===== src/rtl/param_bin_search.sv =====
// Fixed-latency binary search over a sorted, flattened array.
// Performs lower-bound search; exact-match mode just tightens the found flag.
module param_bin_search #(
    parameter int W   = 8,
    parameter int N   = 8,
    parameter int SGN = 0
) (
    input  logic                    clk,
    input  logic                    rst,
    input  logic [N*W-1:0]          data,
    input  logic                    en,
    input  logic [W-1:0]            key,
    input  logic                    mode,
    output logic [$clog2(N):0]      idx,
    output logic                    found,
    output logic                    rdy,
    output logic                    valid
);
    localparam int IDXW = $clog2(N);
    localparam int CW   = $clog2(IDXW + 2);
    localparam logic [CW-1:0]   STEPS = CW'(IDXW + 1);
    localparam logic [IDXW:0]   N_POS = (IDXW + 1)'(N);

    typedef enum logic [1:0] {IDLE, SEARCH, DONE} state_t;

    state_t               state_reg, state_next;
    logic [N*W-1:0]       data_reg;
    logic [W-1:0]         key_reg;
    logic                 mode_reg;
    logic [IDXW:0]        lo_reg, lo_next;
    logic [IDXW:0]        hi_reg, hi_next;
    logic [IDXW:0]        idx_reg, idx_next;
    logic                 found_reg, found_next;
    logic [CW-1:0]        cnt_reg, cnt_next;
    logic                 load;

    logic [W-1:0]         elem [N];
    logic [IDXW+1:0]      sum;
    logic [IDXW:0]        mid;
    logic [W-1:0]         mid_elem;
    logic [W-1:0]         lo_elem;
    logic                 mid_lt;
    logic                 lo_in;
    logic                 unused_bits;

    // Element 0 is the most significant slice of the flattened bus.
    generate
        for (genvar gi = 0; gi < N; gi++) begin : g_elem
            assign elem[gi] = data_reg[(N-1-gi)*W +: W];
        end
    endgenerate

    // One extra bit keeps lo+hi from wrapping when hi == N.
    assign sum         = {1'b0, lo_reg} + {1'b0, hi_reg};
    assign mid         = sum[IDXW+1:1];
    assign unused_bits = sum[0];
    assign mid_elem    = elem[mid[IDXW-1:0]];
    assign lo_elem     = elem[lo_reg[IDXW-1:0]];
    assign lo_in       = (lo_reg < N_POS);

    generate
        if (SGN != 0) begin : g_signed
            assign mid_lt = $signed(mid_elem) < $signed(key_reg);
        end else begin : g_unsigned
            assign mid_lt = mid_elem < key_reg;
        end
    endgenerate

    assign rdy   = (state_reg == IDLE) || (state_reg == DONE);
    assign valid = (state_reg == DONE);
    assign idx   = idx_reg;
    assign found = found_reg;

    always_ff @(posedge clk or posedge rst) begin
        if (rst) begin
            state_reg <= IDLE;
            lo_reg    <= '0;
            hi_reg    <= '0;
            cnt_reg   <= '0;
            idx_reg   <= '0;
            found_reg <= 1'b0;
        end else begin
            state_reg <= state_next;
            lo_reg    <= lo_next;
            hi_reg    <= hi_next;
            cnt_reg   <= cnt_next;
            idx_reg   <= idx_next;
            found_reg <= found_next;
        end
    end

    // Operands only change on an accepted request.
    always_ff @(posedge clk or posedge rst) begin
        if (rst) begin
            data_reg <= '0;
            key_reg  <= '0;
            mode_reg <= 1'b0;
        end else if (load) begin
            data_reg <= data;
            key_reg  <= key;
            mode_reg <= mode;
        end
    end

    always_comb begin
        state_next = state_reg;
        lo_next    = lo_reg;
        hi_next    = hi_reg;
        cnt_next   = cnt_reg;
        idx_next   = idx_reg;
        found_next = found_reg;
        load       = 1'b0;
        case (state_reg)
            IDLE, DONE: begin
                if (en) begin
                    load       = 1'b1;
                    lo_next    = '0;
                    hi_next    = N_POS;
                    cnt_next   = '0;
                    state_next = SEARCH;
                end else begin
                    state_next = IDLE;
                end
            end
            SEARCH: begin
                if (cnt_reg == STEPS) begin
                    state_next = DONE;
                    idx_next   = lo_reg;
                    found_next = lo_in && (mode_reg || (lo_elem == key_reg));
                end else begin
                    cnt_next = cnt_reg + CW'(1);
                    // Narrowing stops once lo meets hi; remaining steps idle.
                    if (lo_reg < hi_reg) begin
                        if (mid_lt) begin
                            lo_next = mid + (IDXW + 1)'(1);
                        end else begin
                            hi_next = mid;
                        end
                    end
                end
            end
            default: state_next = IDLE;
        endcase
    end
endmodule


===== config.mk =====
export PLATFORM = asap7
export DESIGN_NAME = param_bin_search
export DESIGN_NICKNAME = d
export VERILOG_FILES = /design/src/rtl/param_bin_search.sv
export SDC_FILE = /design/constraint.sdc
export NUM_CORES = 1
export LEC_CHECK = 0
export ABC_AREA = 0
export BUFFER_PORTS_ARGS = -buffer_cell BUFx3_ASAP7_75t_R
export CAP_MARGIN = 5
export CORE_MARGIN = 1
export CORE_UTILIZATION = 35
export CORNER = TC
export CTS_BUF_LIST = BUFx16f_ASAP7_75t_R
export DETAILED_ROUTE_END_ITERATION = 6
export PLACE_DENSITY = 0.52
export SKIP_LAST_GASP = 1
export SYNTH_ARGS = -nofsm -noshare
export SYNTH_HDL_FRONTEND = slang
export SYNTH_SLANG_ARGS = --single-unit

===== constraint.sdc =====
# times in ps, capacitances in fF
create_clock -name clk -period 740 [get_ports clk]
set_input_delay 37 -clock clk [delete_from_list [all_inputs] [get_ports clk]]
set_output_delay 37 -clock clk [all_outputs]
set_load 2 [all_outputs]

-- After elaboration in Yosys (flattened, before gate mapping)
Cells that the tools add are included.
W data, S select, Z words.
- magnitude comparators: 5
- shifts and indexed selects: 0
- add/subtract/negate cells: 3
- $mul: 0
- eq/ne operators: 10
- muxes and demuxes: 24
- divide/modulo/power cells: 0
- bitwise gates (word level): 2
- reduce and logical (&&, ||, !) cells: 10
- operator list (operator ; number):
    $bmux W8 S3 ; 2
    $mux W4 ; 8
    $mux W8 ; 4
    $pmux W4 S2 ; 2
    $ne A2 B2 Y1 const B ; 6
    $reduce_and A5 Y1 ; 2
    $eq A8 B8 Y1 ; 1
    $ge A4 B4 Y1 const B ; 2
    $lt A8 B8 Y1 ; 1
    $not A3 Y4 ; 2
    $mux W3 ; 2
    $pmux W3 S2 ; 1
    $add A4 B4 Y5 ; 1
    $add A4 B1 Y4 const B ; 1
    $lt A4 B4 Y1 ; 1
    $lt A4 B4 Y1 const B ; 1
    $pmux W2 S2 ; 1
    $add A3 B1 Y3 const B ; 1
    $eq A3 B3 Y1 const B ; 1
    $mux W1 ; 3
    $reduce_and A3 Y1 ; 1
    $eq A2 B1 Y1 const B ; 1
    $eq A2 B2 Y1 const B ; 1
    $logic_not A2 Y1 ; 1
    6 further kinds ; 7
- bits in read-only memories: 0
- word-level logic and storage cells: 63
- memories: 0
- bits in registers: 91
- latch bits: 0
- bits in writable memories: 0

-- Depth between registers and ports, before layout
- depth in word-level cells: 10
- mapped depth: 18

-- Worst setup path before layout
Ideal clock, no wire load.
- path type: reg-to-reg
- from: reg lo_reg[0]
- to: reg hi_reg[1]
- path buffers: 3
- arrival: 650.7 ps
- stages on the path, launching flop included: 18
- slack: 67.4 ps
- cells stage by stage: DFFASRHQNx1 -> BUFx2 -> BUFx2 -> OR2x2 -> MAJx2 -> MAJx2 -> INVx1 -> FAx1 -> INVx1 -> BUFx2 -> NAND2x1 -> OA211x2 -> OR3x1 -> AND3x1 -> OR5x1 -> AO21x2 -> NAND2x1 -> AO32x1
- word-level cells in the longest chain between the ends: 8
- RTL lines (what ; line ; RTL):
    from (decl) ; 30 ; logic [IDXW:0] lo_reg, lo_next;
    from (signal assigned) ; 84 ; lo_reg <= lo_next;
    $add A4 B4 Y5 ; 54 ; assign sum = {1'b0, lo_reg} + {1'b0, hi_reg};
    $not A3 Y4 (implied by the code) ; 57 ; assign mid_elem = elem[mid[IDXW-1:0]];
    $bmux W8 S3 ; 57 ;
    $mux W8 (implied by the code) (2 in series) ; 57 ;
    $lt A8 B8 Y1 ; 65 ; assign mid_lt = mid_elem < key_reg;
    $ne A2 B2 Y1 (no source line) ; -- ;
    $reduce_and A5 Y1 (no source line) ; -- ;
    to (signal assigned) ; 85 ; hi_reg <= hi_next;
    to (decl) ; 31 ; logic [IDXW:0] hi_reg, hi_next;
Parallel ways exist; a longest one is shown, timed or not. The select of a mux whose other input is x is not followed.
A chain may end at the register's enable or synchronous reset.

-- Final worst setup path
- from: reg lo_reg[1]
- to: reg hi_reg[2]
Same word-level chain as after synthesis.

==> run summary <==
Status -> completed
Die Wd -> 17.5 microns
Largest net degree at the start of global routing -> 95
CTS HTree Levels -> 3
RSZ-0062 raised after global routing -> false
Detailed Route WL -> 2000 microns
I/O pin count -> 83
Synth warn -> 1
Clk pin slew, worst setup/hold paths -> 13 ps
# setup viols final -> 0
Vias in the first global route -> 5665
Root buffer cell -> BUFx16f
Fill cells -> 1225
Antenna cell count -> 0
Postcts setup bufs -> 0
Hold_buf cts -> 0
Cells after synthesis -> 627
Site Rows -> 57
CP Class -> flip-flop to flip-flop
TNS Setup -> 0 ps
Layout cell share with drive strength beyond 1 -> 36.7%
DRT Pass-1 Iters -> 5
FF-to-FF setup slack -> 116 ps
Num CTS Buffers -> 9
TritonCTS clock tree -> built
CORE AREA -> 238 sq um
Clock power frac -> 12.0%
Critical Path Fanout Max -> 33
Antenna-violating nets left -> 0
Clk sinks -> 91
Post-Syn Area per Cell -> 0.134 sq um
Mapped Area -> 84.1 sq um
Power, Total -> 1.21 mW
Register bit total from synthesis -> 91
Placer Congestion -> 0.594
Tightest Pin Transition -> 251 ps
# Max-Cap Violations -> 0
DR DRC count -> 0
Period Utilization, post-route -> 84.4%
Global Route Usage Sum -> 7.98%
Logic gate share of total power -> 60.4%
Flop pwr share -> 27.6%
Via/cell ratio -> 6.85
First-pass GRT wire length -> 3040 microns
Internal power -> 717 uW
Slew HR -> 21.7%
Commonest non-fill, non-tap cell in the layout -> NAND2x1
Crit end category -> flip-flop
Critical Path AT -> 652 ps
Number of flip-flops in the largest register -> 64
Hold WC Path Type -> primary input to flip-flop
DRT M2 WL -> 774 microns
M3 wire len -> 1010 microns
Via count -> 6146
Die Height -> 17.5 microns
Clock skew -> 4.89 ps
CTS max path bufs -> 2
Seq/Total Area, Yosys -> 41.0%
Most frequent cells in the layout -> NAND2x1 (130), DFFASRHQNx1 (91), TIEHIx1 (91)
Clock Latency Late Sink -> 50 ps
Slew Viols, Final -> 0
GR Overflow Total -> 0
Endpoints failing hold -> 0
DRT iter0 DRCs -> 136
Post-detail-place hpwl -> 1480 microns
Distinct cell type count after synthesis -> 37
WP data required -> 768 ps
Die Area -> 306 sq um
Startpoint types -> flip-flop
Net Sw Power -> 492 uW
Leak Pwr -> 69.4 nW
Hold WS -> 8.55 ps
Peak VDD IR -> 3470 uV
Min Tclk post-route -> 624 ps
Pwr dens -> 12100 mW/mm^2
M4 wire length -> 133 microns
Wire per inst -> 2.23 microns
F_max -> 1.60 GHz
I/O Buffers -> 82
Layout area overhead -> 18.6%
Sw frac -> 40.7%
Util after Layout -> 41.9%
Post_cts resized -> 0
Starting density of the core -> 35.4%
Nets@finish -> 857
[path summary, 6_finish.rpt]
kind,depth (start not counted),to,from
worst min-delay path,2,data_reg[39],data[39]
worst max register to register,14,hi_reg[2],lo_reg[1]
min in group asynchronous,2,key_reg[0],rst
worst min register to register,1,found,found
max in group asynchronous,3,data_reg[9],rst
worst max-delay path,14,hi_reg[2],lo_reg[1]
[power groups by stage]
stage / Combinational, mW / Clock (mW) / Sequential (mW)
detailed placement: 0.726 / 0 / 0.338
global placement: 0.720 / 0 / 0.339
global route: 0.762 / 0.152 / 0.341
floorplan: 0.656 / 0 / 0.321
finish: 0.731 / 0.145 / 0.334
CTS: 0.728 / 0.147 / 0.336
[per-layer routing]
layer  vias to the layer above  GRT usage [%]  share of wire (%)
M1                        2331              -                  -
M2                        3420           18.0                 39
M3                         325           16.4                 50
M4                          70           2.08                6.7
M5                           0           2.44                4.3
M6                           0              0                  0
M7                           -              0                  0
[kinds of logic (layout without fill, tap and decap cells)]
| group | count (synthesis) | count (layout) | synth area share (%) |
|---|---|---|---|
| DFF | 91 | 91 | 41.0 |
| AOI/OAI and AO/OA | 200 | 200 | 25.5 |
| xor gates and xnor gates | 13 | 13 | 2.53 |
| adders and majority gates | 6 | 6 | 1.11 |
| other | 1 | 91 | 0.0520 |
| and+or+nand+nor | 217 | 217 | 23.0 |
| buffers and inverters | 99 | 165 | 6.76 |
[worst max-delay path, cell delays in order (launching register included)]
cell         delay, ps
DFFASRHQNx1         58
BUFx6f              32
MAJx2               37
MAJx2               27
INVx1               13
FAx1                54
INVx1               95
NAND2x1             19
OA211x2             45
OR3x1               34
AND3x1              25
OR5x1               58
AO21x2              38
NAND2x1             26
AO32x1              29
[area by class of cell]
type                            instances  area (sq um)  share of cell area, %
Multi-Input combinational cell        436          43.8                   44.0
Tap cell                              114          3.32                   3.34
Clock inverter                          6         0.408                  0.410
Sequential cell                        91          34.5                   34.6
Tie cell                               91          3.98                   3.99
Clock buffer                            9          2.89                   2.90
Inverter                               58          2.57                   2.57
Timing Repair Buffer                   92          8.16                   8.19
[per-stage QoR]
step	cell area (sq um)	worst slack, ps	std cells
final	99.7	116	897
after global routing	99.7	88.6	897
after CTS	99.7	117	897
after detailed placement	96.4	118	882
after global placement	96.4	129	882
after floorplan	88.0	67.4	717
[cell usage after synthesis, drive strengths merged]
cell type	number	share of area, %
NAND2	130	14
DFFASRHQN	91	41
OA21	90	11
INV	58	3.0
OA211	45	6.2
BUF	41	3.7
AO21	36	3.8
OR3	32	3.3
AND2	18	1.9
AND3	12	1.3
XNOR2	12	2.3
AOI21	8	1.1
NOR2	6	0.62
OAI21	6	0.83
AO22	5	0.78
OR2	5	0.52
OR4	5	0.61
MAJ	4	0.62
AND4	3	0.36
AND5	3	0.42
AO32	3	0.42
FA	2	0.49
OA22	2	0.35
OR5	2	0.28
AO211	1	0.28
AO31	1	0.28
AOI22	1	0.17
NAND3	1	0.19
OA33	1	0.17
OAI22	1	0.17
TIEHI	1	0.052
XOR2	1	0.19
No activity file was read; power rests on OpenSTA's default activity.
